--- src/rtl/dht11_ctrl.sv ---
`default_nettype none
// ============================================================================
// Module      : dht11_ctrl
// Description : DHT11 single-wire humidity/temperature sensor controller.
//               Issues the host start pulse, decodes the 40-bit reply and
//               validates its checksum.
// Revision    : 1.0 - initial release
// ============================================================================
module dht11_ctrl #(
    parameter int TICKS_PER_US  = 100,
    parameter int START_LOW_US  = 18000,
    parameter int TIMEOUT_US    = 200,
    parameter int BIT_THRESH_US = 50
) (
    input  logic        clk,
    input  logic        rst,
    input  logic        start,
    input  logic        data,
    output logic        data_oe,
    output logic        busy,
    output logic [15:0] hum,
    output logic [15:0] temp,
    output logic        valid,
    output logic        err,
    output logic [1:0]  err_code
);

    localparam logic [2:0] S_IDLE      = 3'd0;
    localparam logic [2:0] S_START_LOW = 3'd1;
    localparam logic [2:0] S_WAIT_RESP = 3'd2;
    localparam logic [2:0] S_RESP_LOW  = 3'd3;
    localparam logic [2:0] S_RESP_HIGH = 3'd4;
    localparam logic [2:0] S_BIT_LOW   = 3'd5;
    localparam logic [2:0] S_BIT_HIGH  = 3'd6;
    localparam logic [2:0] S_CHECK     = 3'd7;

    localparam int             c_PW          = (TICKS_PER_US > 1) ? $clog2(TICKS_PER_US) : 1;
    localparam logic [c_PW-1:0] c_PRESC_MAX  = c_PW'(TICKS_PER_US - 1);
    localparam logic [14:0]    c_START_LAST  = 15'(START_LOW_US - 1);
    localparam logic [14:0]    c_TIMEOUT_LAST = 15'(TIMEOUT_US - 1);
    localparam logic [14:0]    c_THRESH      = 15'(BIT_THRESH_US);

    logic [2:0]      r_state;
    logic [2:0]      w_next;
    logic            r_sync1;
    logic            r_sync2;
    logic            r_prev;
    logic            w_rise;
    logic            w_fall;
    logic [c_PW-1:0] r_presc;
    logic            w_tick;
    logic [14:0]     r_us;
    logic            w_state_chg;
    logic            w_timeout;
    logic            w_wait_state;
    logic            w_bit;
    logic [39:0]     r_shift;
    logic [5:0]      r_bit_cnt;
    logic [7:0]      w_sum;
    logic [15:0]     r_hum;
    logic [15:0]     r_temp;
    logic            r_valid;
    logic            r_err;
    logic [1:0]      r_err_code;

    assign w_rise      = r_sync2 & ~r_prev;
    assign w_fall      = ~r_sync2 & r_prev;
    assign w_tick      = (r_presc == c_PRESC_MAX);
    assign w_state_chg = (w_next != r_state);
    assign w_sum       = r_shift[39:32] + r_shift[31:24] + r_shift[23:16] + r_shift[15:8];
    assign w_wait_state = (r_state == S_WAIT_RESP) || (r_state == S_RESP_LOW) ||
                          (r_state == S_RESP_HIGH) || (r_state == S_BIT_LOW)  ||
                          (r_state == S_BIT_HIGH);

    // The falling edge is seen one cycle before the us counter would reach
    // the full high time, so a count of BIT_THRESH_US means "more than".
    assign w_bit = (r_us >= c_THRESH);

    always_ff @(posedge clk or posedge rst) begin
        if (rst) begin
            r_state <= S_IDLE;
        end else begin
            r_state <= w_next;
        end
    end

    always_comb begin
        w_next    = r_state;
        w_timeout = 1'b0;
        case (r_state)
            S_IDLE:      if (start) w_next = S_START_LOW;
            S_START_LOW: if (w_tick && (r_us == c_START_LAST)) w_next = S_WAIT_RESP;
            S_WAIT_RESP: if (w_fall) w_next = S_RESP_LOW;
            S_RESP_LOW:  if (w_rise) w_next = S_RESP_HIGH;
            S_RESP_HIGH: if (w_fall) w_next = S_BIT_LOW;
            S_BIT_LOW:   if (w_rise) w_next = S_BIT_HIGH;
            S_BIT_HIGH:  if (w_fall) w_next = (r_bit_cnt == 6'd39) ? S_CHECK : S_BIT_LOW;
            S_CHECK:     w_next = S_IDLE;
            default:     w_next = S_IDLE;
        endcase
        // An expected edge arriving on the expiry cycle still counts as progress.
        if (w_wait_state && w_tick && (r_us == c_TIMEOUT_LAST) && (w_next == r_state)) begin
            w_timeout = 1'b1;
            w_next    = S_IDLE;
        end
    end

    always_comb begin
        data_oe = (r_state == S_START_LOW);
        busy    = (r_state != S_IDLE);
    end

    always_ff @(posedge clk or posedge rst) begin
        if (rst) begin
            r_sync1    <= 1'b0;
            r_sync2    <= 1'b0;
            r_prev     <= 1'b0;
            r_presc    <= '0;
            r_us       <= '0;
            r_shift    <= '0;
            r_bit_cnt  <= '0;
            r_hum      <= '0;
            r_temp     <= '0;
            r_valid    <= 1'b0;
            r_err      <= 1'b0;
            r_err_code <= 2'b00;
        end else begin
            r_sync1 <= data;
            r_sync2 <= r_sync1;
            r_prev  <= r_sync2;

            if (w_state_chg) begin
                r_presc <= '0;
                r_us    <= '0;
            end else if (w_tick) begin
                r_presc <= '0;
                r_us    <= r_us + 15'd1;
            end else begin
                r_presc <= r_presc + 1'b1;
            end

            r_valid <= 1'b0;
            r_err   <= 1'b0;

            if ((r_state == S_IDLE) && start) begin
                r_shift   <= '0;
                r_bit_cnt <= '0;
            end

            if ((r_state == S_BIT_HIGH) && w_fall) begin
                r_shift   <= {r_shift[38:0], w_bit};
                r_bit_cnt <= r_bit_cnt + 6'd1;
            end

            if (w_timeout) begin
                r_err      <= 1'b1;
                r_err_code <= 2'b01;
            end

            if (r_state == S_CHECK) begin
                if (w_sum == r_shift[7:0]) begin
                    r_hum   <= r_shift[39:24];
                    r_temp  <= r_shift[23:8];
                    r_valid <= 1'b1;
                end else begin
                    r_err      <= 1'b1;
                    r_err_code <= 2'b10;
                end
            end
        end
    end

    assign hum      = r_hum;
    assign temp     = r_temp;
    assign valid    = r_valid;
    assign err      = r_err;
    assign err_code = r_err_code;

endmodule
`default_nettype wire

--- config.mk ---
export PLATFORM = ihp-sg13g2
export DESIGN_NAME = dht11_ctrl
export DESIGN_NICKNAME = d
export VERILOG_FILES = /design/src/rtl/dht11_ctrl.sv
export SDC_FILE = /design/constraint.sdc
export NUM_CORES = 1
export LEC_CHECK = 0
export ABC_AREA = 1
export BUFFER_PORTS_ARGS = -buffer_cell sg13g2_buf_2
export CORE_ASPECT_RATIO = 0.7
export CORE_MARGIN = 30
export CORE_UTILIZATION = 30
export DETAILED_ROUTE_END_ITERATION = 7
export SLEW_MARGIN = 20
export SYNTH_ARGS = -nofsm -noshare
export SYNTH_HDL_FRONTEND = slang
export SYNTH_SLANG_ARGS = --single-unit
--- constraint.sdc ---
create_clock -name clk -period 5.14 [get_ports clk]
set_input_delay 1.028 -clock clk [delete_from_list [all_inputs] [get_ports clk]]
set_output_delay 1.028 -clock clk [all_outputs]
set_load 0.01 [all_outputs]
==> results of run 1 <==
-- power groups by stage --
stage               logic, mW  registers [mW]  clock network [mW]
global route           0.0169            1.10               0.749
floorplan             0.00856            1.12                   0
global placement       0.0154            1.11                   0
detailed placement     0.0153            1.11                   0
CTS                    0.0154            1.10               0.721
finish                 0.0149            1.10               0.708
-- registers in the layout, summed over array words and instances, names as in the netlist, 2 cells and up --
register and flops:
err_code 2, hum 16, r_us 15, r_state 3, r_shift 40, r_bit_cnt 6
temp 16, r_presc 7
-- metal layers --
| metal | vias up | routed length, um | part of all wire, % | track usage (%) |
|---|---|---|---|---|
| Metal4 | 0 | 110 | 0.61 | 0 |
| Metal3 | 38 | 9420 | 52 | 7.80 |
| Metal5 | - | 0 | 0 | 0 |
| Metal2 | 1965 | 8460 | 47 | 8.00 |
| Metal1 | 2420 | - | - | - |
-- layout by cell type, fill, tap and decap left out, drive strengths merged --
cell | netlist | layout
nor2 | 46 | 46
buf | 27 | 105
dfrbpq | 110 | 110
xnor2 | 36 | 36
nand4 | 34 | 34
a21oi | 21 | 21
nand3b | 5 | 5
nor3 | 25 | 25
nand2 | 172 | 172
nor4 | 4 | 4
nand2b | 9 | 9
and4 | 1 | 1
nand3 | 33 | 33
a22oi | 2 | 2
a21o | 2 | 2
nor2b | 8 | 8
o21ai | 52 | 52
inv | 86 | 88
xor2 | 2 | 2
-- area by class of cell --
type | count | area [um^2] | share of cell area (%)
Timing Repair Buffer | 88 | 713 | 6.16
Clock inverter | 2 | 10.9 | 0.0941
Clock buffer | 17 | 749 | 6.48
Sequential cell | 110 | 5390 | 46.6
Multi-Input combinational cell | 452 | 4220 | 36.5
Inverter | 86 | 486 | 4.20
-- how the worst min path moves through the flow --
stage	start	endpoint	slack, ns	cells after the start
after global placement	r_sync1$_DFF_PP0_	r_sync2$_DFF_PP0_	0.19	0
after CTS	r_sync1$_DFF_PP0_	r_sync2$_DFF_PP0_	0.20	0
after floorplan	r_sync1$_DFF_PP0_	r_sync2$_DFF_PP0_	0.18	0
after global routing	r_sync1$_DFF_PP0_	r_sync2$_DFF_PP0_	0.20	0
final	r_sync1$_DFF_PP0_	r_sync2$_DFF_PP0_	0.20	0
after detailed placement	r_sync1$_DFF_PP0_	r_sync2$_DFF_PP0_	0.19	0
-- cells by family after synthesis --
family	count (synthesis)	share of synthesized area, %
DFF	110	51.5
xor gates and xnor gates	38	5.27
buffers and inverters	113	8.17
AOI/OAI and AO/OA	77	6.88
and+or+nand+nor	337	28.2
==> qor.yml, run 1 <==
run_status:
  status: "complete, but fails checks"
  violations: "max-fanout violations"
grt:
  antenna_found_initial: 0
  grt_usage_pct: 3.96
  grt_pass1_vias: 4572
  grt_pass1_wl_um: 28700
  overflow: 0
  grt_max_degree: 17
clock_tree:
  numCtsBuffers: 17
  cts_num_sinks: 110
  clock_latency_ns: 0.30
  h-tree-depth: 4
  cts_root_buffer: "buf_8"
  clk_path_buf_depth: 2
  cts.hold.buffers_added: 0
  cts_tree: "built"
  cts_setup_buffers: 0
  clk_pin_slew_ns: 0.03
  cts_resized: 0
pwr:
  finalPower_mw: 1.82
  switching_power_uw: 252
  clkPwrFrac_pct: 38.8
  intPower_mw: 1.57
  sw_frac_of_total_pct: 13.8
  p_comb_share_pct: 0.8
  p_per_area_nw_per_um2: 158
  peakVddDrop_v: 0.00371
  total_leakage_power_nw: 1490
  power_frac_seq_pct: 60.4
detailed_routing:
  drt_pass1_iterations: 4
  wl_per_cell_um: 23.8
  viasPerCell: 5.86
  first_iter_violations: 124
  drc_errors: 0
  num_vias: 4423
  wl_um: 18000
  drtAntennaViolNets: 0
logic_synthesis:
  ys_warn_count: 1
  mappedNetlistArea_um2: 10500
  synthTopCellsByCount: "nand2_1 (126), dfrbpq_1 (110), inv_1 (78)"
  synth_fp_nets: 679
  yosys-top-cells-area: "dfrbpq_1 (51%), nand2_1 (8.7%), xnor2_1 (5.0%), nand2_2 (4.8%), o21ai_1 (4.5%)"
  avgSynthCellArea_um2: 15.5
  ys_seq_area_share_pct: 51.5
  synth_top_cell_by_area: "dfrbpq_1"
  synthesis.instances: 675
  ys_ff_latch: 110
  synth_top_area_share_pct: 51.5
  yosysMostFrequentCell: "nand2_1"
  synth_cell_types: 30
  yosys_most_used_dff: "dfrbpq_1"
floorplanning:
  die_h_um: 216
  io_pins: 42
  die_w_um: 283
  rows: 41
  core_area_um2: 34500
  fp.dieArea_um2: 61300
  n_tap_cell: 0
  initial_utilization_pct: 30.3
worst_setup_path:
  worstSetupStartpoint: "r_shift[17]$_DFFE_PP0P_"
  cp-start-kind: "flip-flop"
  cp_cell_sequence: "nand2_1 > nand3_1 > nand2_2 > nor2_2 > inv_1 > nand3_1 > nand3_1 > o21ai_1 > nand2_2 > nand2_2 > nand2_2 > nand2_2 > nand2_2 > nand2_2 > xnor2_1 > nand2_1 > nand2_1 > nand3_1 > buf_1 > buf_1 > nand2_1 > nand2_1"
  r2r-end: "temp[15]$_DFFE_PP0P_"
  crit_family: "simple AND/OR/NAND/NOR gates"
  crit_type: "flip-flop to flip-flop"
  cp.required_ns: 5.33
  crit_buf_inv: 3
  crit_path_frequent_cell: "nand2_2"
  worstSetupEndpointType: "flip-flop"
  cp_slowest_cell: "nand3_1"
  crit_end: "temp[15]$_DFFE_PP0P_"
  worstPathMaxFanout: 8
  crit_cells: 22
  ff2ff_setup_slack_ns: 2.29
  reg2regPathDepth: 22
  r2r_start: "r_shift[17]$_DFFE_PP0P_"
  cp_slowest_stage_delay_ns: 0.45
  cp_data_arrival_time_ns: 3.04
final_layout:
  drive_above_1_share_pct: 15.9
  num_antenna_cells: 0
  final_area_um2: 11600
  layout.cells.non_filler: 755
  fin_util_pct: 33.5
  n_fill_cell: 2260
  area_growth_pct: 10.6
  nets: 759
hold_path:
  holdCritPathClass: "flip-flop to flip-flop"
sta:
  setup_tns_ns: 0
  finClkSkew_ns: 0.0144
  finalHoldViolations: 0
  hold_ws_ns: 0.197
  drv_fanout: 1
  max_slew_margin_pct: 79.9
  setup_viol: 0
  setup_slack_ns: 2.29
  finalCritPeriodShare_pct: 55.4
  finalCriticalPeriod_ns: 2.85
  grt_setup_unrepaired: "false"
  slew_viol_final: 0
  worstMarginPinSlew_ns: 0.504
  fmax_ghz: 0.351
placement:
  placed_area_um2: 10800
  dpl.hpwl_um: 14400
  pre_cts_ws_ns: 2.31
  io_buffers: 41
  place_congestion: 0.496
  dp_cells: 736
job:
  drv_cap: 0
Note: power is estimated with default switching activity, not from simulation.
==> run 2, diff against run 1 <==
==> constraint.sdc (replaced) <==
create_clock -name clk -period 2.3 [get_ports clk]
set_input_delay 0.46 -clock clk [delete_from_list [all_inputs] [get_ports clk]]
set_output_delay 0.46 -clock clk [all_outputs]
set_load 0.01 [all_outputs]
==> run 2 against run 1 <==
  * The run still ends with max-fanout violations unresolved
  * Sequential share of layout area fell by 2.6 points
  * Global-route usage rose by 0.21 points
  * Clock power rose by 130%
  * Non-clock buffer count rose by 40
  * Clock skew barely moved
  * Highest routed layer unchanged
==> qor.yml, run 2 (synthesis gave the netlist of run 1 again) <==
detailed_routing:
  drtAntennaViolNets: 0
  wl_per_cell_um: 24.4
  drc_errors: 0
  num_vias: 4606
  first_iter_violations: 118
  wl_um: 19400
  viasPerCell: 5.79
  drt_pass1_iterations: 4
floorplanning:
  core_area_um2: 34500
  die_h_um: 216
  io_pins: 42
  rows: 41
  n_tap_cell: 0
  fp.dieArea_um2: 61300
  die_w_um: 283
  initial_utilization_pct: 30.3
sta:
  setup_viol: 0
  fmax_ghz: 0.445
  finClkSkew_ns: 0.0142
  grt_setup_unrepaired: "true"
  setup_slack_ns: 0.0541
  slew_viol_final: 0
  drv_fanout: 1
  hold_ws_ns: 0.196
  finalCriticalPeriod_ns: 2.25
  max_slew_margin_pct: 89.7
  setup_tns_ns: 0
  worstMarginPinSlew_ns: 0.259
  finalHoldViolations: 0
  finalCritPeriodShare_pct: 97.6
hold_path:
  hp-start: "r_sync1$_DFF_PP0_"
  holdCritPathClass: "flip-flop to flip-flop"
pwr:
  sw_frac_of_total_pct: 14.2
  p_comb_share_pct: 0.9
  switching_power_uw: 583
  total_leakage_power_nw: 1460
  intPower_mw: 3.51
  clkPwrFrac_pct: 39.1
  peakVddDrop_v: 0.00888
  finalPower_mw: 4.10
  p_per_area_nw_per_um2: 334
  power_frac_seq_pct: 60.1
worst_setup_path:
  worstSetupEndpointType: "flip-flop"
  worstPathMaxFanout: 7
  worstSetupStartpoint: "r_shift[18]$_DFFE_PP0P_"
  cp.required_ns: 2.48
  crit_type: "flip-flop to flip-flop"
  r2r_start: "r_shift[18]$_DFFE_PP0P_"
  cp_data_arrival_time_ns: 2.43
  cp-start-kind: "flip-flop"
grt:
  grt_pass1_vias: 4905
  antenna_found_initial: 0
  grt_usage_pct: 4.17
  gr-max-usage-layer: "Metal2"
  metal3_usage_pct: 8.08
  grt_use_metal4_pct: 0
  grt_pass1_wl_um: 30400
  overflow: 0
  grt_max_degree: 17
  use_metal2_pct: 8.60
placement:
  dpl.hpwl_um: 14800
  place_congestion: 0.494
  dp_cells: 755
  placed_area_um2: 11000
  io_buffers: 41
  pre_cts_ws_ns: -0.0464
job:
  drv_cap: 0
final_layout:
  largest_reg_flops: 40
  final_common_cell: "nand2_1"
  num_antenna_cells: 0
  drive_above_1_share_pct: 20.4
  final_cell_mix: "nand2_1 (112), dfrbpq_1 (105), inv_1 (79), buf_1 (68), nand2_2 (60)"
  final_area_um2: 12300
  area_growth_pct: 17.2
  nets: 799
  layout.cells.non_filler: 795
  fin_util_pct: 35.5
  largest_register: "r_shift"
clock_tree:
  cts_tree: "built"
  cts_num_sinks: 110
  cts_root_buffer: "buf_8"
  cts.hold.buffers_added: 0
  clk_pin_slew_ns: 0.03
  h-tree-depth: 4
  clk_path_buf_depth: 2
  clock_latency_ns: 0.31
  numCtsBuffers: 17
run_status:
  violations: "max-fanout violations"
  status: "complete, but fails checks"
## run 2: layer usage
layer / routed length, um / vias to the layer above / part of all wire, %
Metal1: - / 2504 / -
Metal2: 9090 / 2070 / 47
Metal3: 10100 / 32 / 52
Metal4: 205 / 0 / 1.1
Metal5: 0 / - / 0
## run 2: worst paths after layout
| kind | cells past startpoint | end | slack, ns |
|---|---|---|---|
| setup / recovery | 18 | hum[9]$_DFFE_PP0P_ | 0.05 |
| max in group asynchronous | 5 | r_shift[31]$_DFFE_PP0P_ | 1.21 |
| setup reg to reg | 18 | hum[9]$_DFFE_PP0P_ | 0.05 |
| min in group asynchronous | 2 | r_shift[18]$_DFFE_PP0P_ | 0.43 |
| hold reg to reg | 0 | r_sync2$_DFF_PP0_ | 0.20 |
| hold / removal | 0 | r_sync2$_DFF_PP0_ | 0.20 |
## run 2: layout make-up
| class | count | area, um^2 |
|---|---|---|
| clock buffers | 17 | 749 |
| clock inverters | 2 | 10.9 |
| fillers | 2196 | 22200 |
| inverters | 86 | 488 |
| multi-input cells | 452 | 4280 |
| flip-flops and latches | 110 | 5400 |
| repair buffers | 128 | 1340 |
## run 2: repair_timing
action	CTS	global route
gates cloned	0	0
endpoints found under the setup margin	29	51
setup buffers	3	19
gates resized for setup	1	42
pin swaps	4	23
## run 2: power by group through the flow
stage	registers [mW]	clock network, mW	logic, mW
floorplan	2.48	0	0.0191
global placement	2.48	0	0.0360
global route	2.46	1.70	0.0398
CTS	2.46	1.63	0.0365
detailed placement	2.48	0	0.0362
finish	2.46	1.60	0.0355
## run 2: critical path, cell delays in order, from the launching register on
cell and delay [ns]:
dfrbpq_2 0.22, inv_1 0.06, nand2_1 0.05, nand3_1 0.14
nand2_2 0.07, xnor2_1 0.12, xnor2_1 0.14, xnor2_1 0.14
buf_1 0.11, xnor2_1 0.10, xnor2_1 0.09, nor2_1 0.08
nor2b_1 0.12, nand3_1 0.11, a21oi_2 0.11, buf_4 0.14
buf_1 0.14, nand4_1 0.15, nand2_2 0.06
==> run 3, diff against run 2 <==
--- a/config.mk
+++ b/config.mk
@@ -5,7 +5,6 @@
 export SDC_FILE = /design/constraint.sdc
 export NUM_CORES = 1
 export LEC_CHECK = 0
-export ABC_AREA = 1
 export BUFFER_PORTS_ARGS = -buffer_cell sg13g2_buf_2
 export CORE_ASPECT_RATIO = 0.7
 export CORE_MARGIN = 30
==> constraint.sdc (replaced) <==
create_clock -name clk -period 2.3 [get_ports clk]
set_input_delay 0.46 -clock clk [delete_from_list [all_inputs] [get_ports clk]]
set_output_delay 0.46 -clock clk [all_outputs]
set_load 0.1 [all_outputs]
==> run 3 against run 2 <==
  * The run still ends with max-fanout violations unresolved
  * Sequential cell count is the same
  * Maximum frequency is 0.35% higher
  * Setup slack better by 0.0079 ns
  * Hold slack got worse by 0.0032 ns
  * Sequential share of layout area increased by 1.6 points
  * Cell count decreased by 13%
  * Critical path depth decreased by 5
  * Clock skew fell by 0.0082 ns
  * Clock power about the same
  * Synthesized area rose by 2.0%
  * Critical path type unchanged
  * Critical endpoint is now hum[15]$_DFFE_PP0P_
  * Largest cell class unchanged
  * Largest power group unchanged
  * Highest routed layer unchanged
==> qor.yml, run 3 <==
logic_synthesis:
  mappedNetlistArea_um2: 10700
  synth_fp_nets: 607
  avgSynthCellArea_um2: 17.7
  ys_seq_area_share_pct: 50.5
  yosysMostFrequentCell: "dfrbpq_1"
  yosys-top-cells-area: "dfrbpq_1 (50%), mux2_1 (6.5%), xnor2_1 (5.6%), a22oi_1 (4.9%), nor2_1 (3.3%)"
  synth_cell_types: 36
  synth_top_area_share_pct: 50.5
  synthTopCellsByCount: "dfrbpq_1 (110), inv_1 (59), nor2_1 (49)"
  ys_ff_latch: 110
  yosys_most_used_dff: "dfrbpq_1"
  synth_top_cell_by_area: "dfrbpq_1"
  synthesis.instances: 603
  ys_warn_count: 1
sta:
  finalCriticalPeriod_ns: 2.24
  slew_viol_final: 0
  finalHoldViolations: 0
  drv_fanout: 1
  finClkSkew_ns: 0.00597
  hold_ws_ns: 0.193
  fmax_ghz: 0.447
  setup_viol: 0
  finalCritPeriodShare_pct: 97.3
  worstMarginPinSlew_ns: 0.354
  max_slew_margin_pct: 85.9
clock_tree:
  cts.hold.buffers_added: 0
  clock_latency_ns: 0.30
  numCtsBuffers: 17
  cts_root_buffer: "buf_8"
  cts_num_sinks: 110
  cts_tree: "built"
  clk_path_buf_depth: 2
  clk_pin_slew_ns: 0.03
  h-tree-depth: 4
pwr:
  total_leakage_power_nw: 1500
  power_frac_seq_pct: 61.3
  clkPwrFrac_pct: 37.9
  sw_frac_of_total_pct: 13.6
  intPower_mw: 3.62
  p_comb_share_pct: 0.8
  p_per_area_nw_per_um2: 354
  peakVddDrop_v: 0.00491
  switching_power_uw: 569
placement:
  place_congestion: 0.473
  io_buffers: 41
  placed_area_um2: 10900
  dp_cells: 663
  dpl.hpwl_um: 14100
final_layout:
  nets: 697
  fin_util_pct: 33.9
  final_common_cell: "dfrbpq_1"
  largest_register: "r_shift"
  drive_above_1_share_pct: 12.1
  layout.cells.non_filler: 693
  area_growth_pct: 10.7
  final_cell_mix: "dfrbpq_1 (107), buf_1 (67), inv_1 (60), nor2_1 (48), a22oi_1 (48)"
  num_antenna_cells: 0
  final_area_um2: 11800
  largest_reg_flops: 40
floorplanning:
  n_tap_cell: 0
  io_pins: 42
  core_area_um2: 34900
  rows: 41
  die_h_um: 218
  initial_utilization_pct: 30.6
  fp.dieArea_um2: 62200
  die_w_um: 285
grt:
  grt_max_degree: 17
  antenna_found_initial: 0
  overflow: 0
  grt_pass1_vias: 4431
  grt_pass1_wl_um: 27900
  grt_usage_pct: 3.83
worst_setup_path:
  r2r-end: "hum[15]$_DFFE_PP0P_"
  cp_slowest_stage_delay_ns: 0.21
  r2r_start: "r_shift[25]$_DFFE_PP0P_"
  cp.required_ns: 2.48
  crit_buf_inv: 3
  crit_end: "hum[15]$_DFFE_PP0P_"
  crit_cells: 13
  cp_cell_sequence: "buf_1 > or2_1 > and3_2 > o21ai_1 > nand2b_1 > a221oi_1 > a22oi_1 > xor2_1 > o21ai_1 > nand4_1 > buf_4 > buf_4 > mux2_1"
  cp-start-kind: "flip-flop"
  crit_family: "compound AO/OA/AOI/OAI gates"
  worstSetupStartpoint: "r_shift[25]$_DFFE_PP0P_"
  cp_data_arrival_time_ns: 2.42
  ff2ff_setup_slack_ns: 0.06
  worstSetupEndpointType: "flip-flop"
  crit_type: "flip-flop to flip-flop"
  reg2regPathDepth: 13
  cp_slowest_cell: "dfrbpq_2"
  worstPathMaxFanout: 8
run_status:
  status: "complete, but fails checks"
  violations: "max-fanout violations"
detailed_routing:
  drc_errors: 0
  drt_pass1_iterations: 4
  num_vias: 4317
  wl_per_cell_um: 26.3
  wl_um: 18200
  first_iter_violations: 183
  viasPerCell: 6.23
  drtAntennaViolNets: 0
job:
  drv_cap: 0
hold_path:
  holdCritPathClass: "flip-flop to flip-flop"
## run 3: cell types whose count changed in the layout (fill, tap and decap cells not counted), moves of 7 or more
cell / previous run / this run
nand2_1: 112 / 21
nand2_2: 60 / 0
a22oi_1: 2 / 48
mux2_1: 0 / 38
o21ai_1: 52 / 21
nand4_1: 34 / 8
xor2_1: 2 / 23
inv_1: 79 / 60
and2_1: 0 / 18
nand3_1: 33 / 17
nor3_1: 25 / 13
a21oi_1: 19 / 29
nor2_1: 40 / 48
inv_2: 8 / 1
## run 3: area by class of cell
cell class	instances	area [um^2]
Multi-Input combinational cell	387	4370
Clock inverter	2	10.9
Timing Repair Buffer	118	976
Sequential cell	110	5390
Fill cell	2246	23100
Clock buffer	17	749
Inverter	59	323
## run 3: how the worst min path moves through the flow
stage / from / to / slack [ns] / cells past startpoint
2_1_floorplan: r_sync1$_DFF_PP0_ / r_sync2$_DFF_PP0_ / 0.18 / 0
3_3_place_gp: r_sync1$_DFF_PP0_ / r_sync2$_DFF_PP0_ / 0.18 / 0
3_5_place_dp: r_sync1$_DFF_PP0_ / r_sync2$_DFF_PP0_ / 0.19 / 0
4_1_cts: r_sync1$_DFF_PP0_ / r_sync2$_DFF_PP0_ / 0.19 / 0
5_1_grt: r_sync1$_DFF_PP0_ / r_sync2$_DFF_PP0_ / 0.20 / 0
6_report: r_sync1$_DFF_PP0_ / r_sync2$_DFF_PP0_ / 0.19 / 0
## run 3: cell families (layout without fill, tap and decap cells)
logic type      count (synthesis)  count (layout)  share of synthesized area [%]
simple gates                  169             169                           14.2
compound gates                115             115                           11.2
flops                         110             110                           50.5
buf+inv                       106             196                           8.81
xor+xnor                       64              64                           8.70
mux                            39              39                           6.65
## run 3: power groups by stage
stage	Sequential, mW	Clock (mW)	Combinational (mW)
5_1_grt	2.56	1.68	0.0387
3_5_place_dp	2.59	0	0.0358
4_1_cts	2.57	1.62	0.0358
2_1_floorplan	2.59	0	0.0195
3_3_place_gp	2.59	0	0.0356
6_report	2.57	1.59	0.0346
## run 3: what timing repair did
item                                    4_1_cts  5_1_grt
setup buffers                                 0       12
resized for setup                             0       11
endpoints found under the setup margin        0       29
## run 3: per-stage QoR
step / total power [mW] / setup TNS [ns] / setup WS (ns)
finish: 4.19 / 0 / 0.0621
global route: 4.28 / -0.548 / -0.0419
CTS: 4.22 / 0 / 0.00373
detailed placement: 2.63 / 0 / 0.0128
global placement: 2.63 / 0 / 0.0776
floorplan: 2.61 / 0 / 0.358
## run 3: layer usage
metal	routed length (um)	GRT usage, %	up-vias
Metal5	0	0	-
Metal4	375	0	0
Metal3	8930	7.02	61
Metal2	8930	8.40	1962
Metal1	-	-	2294
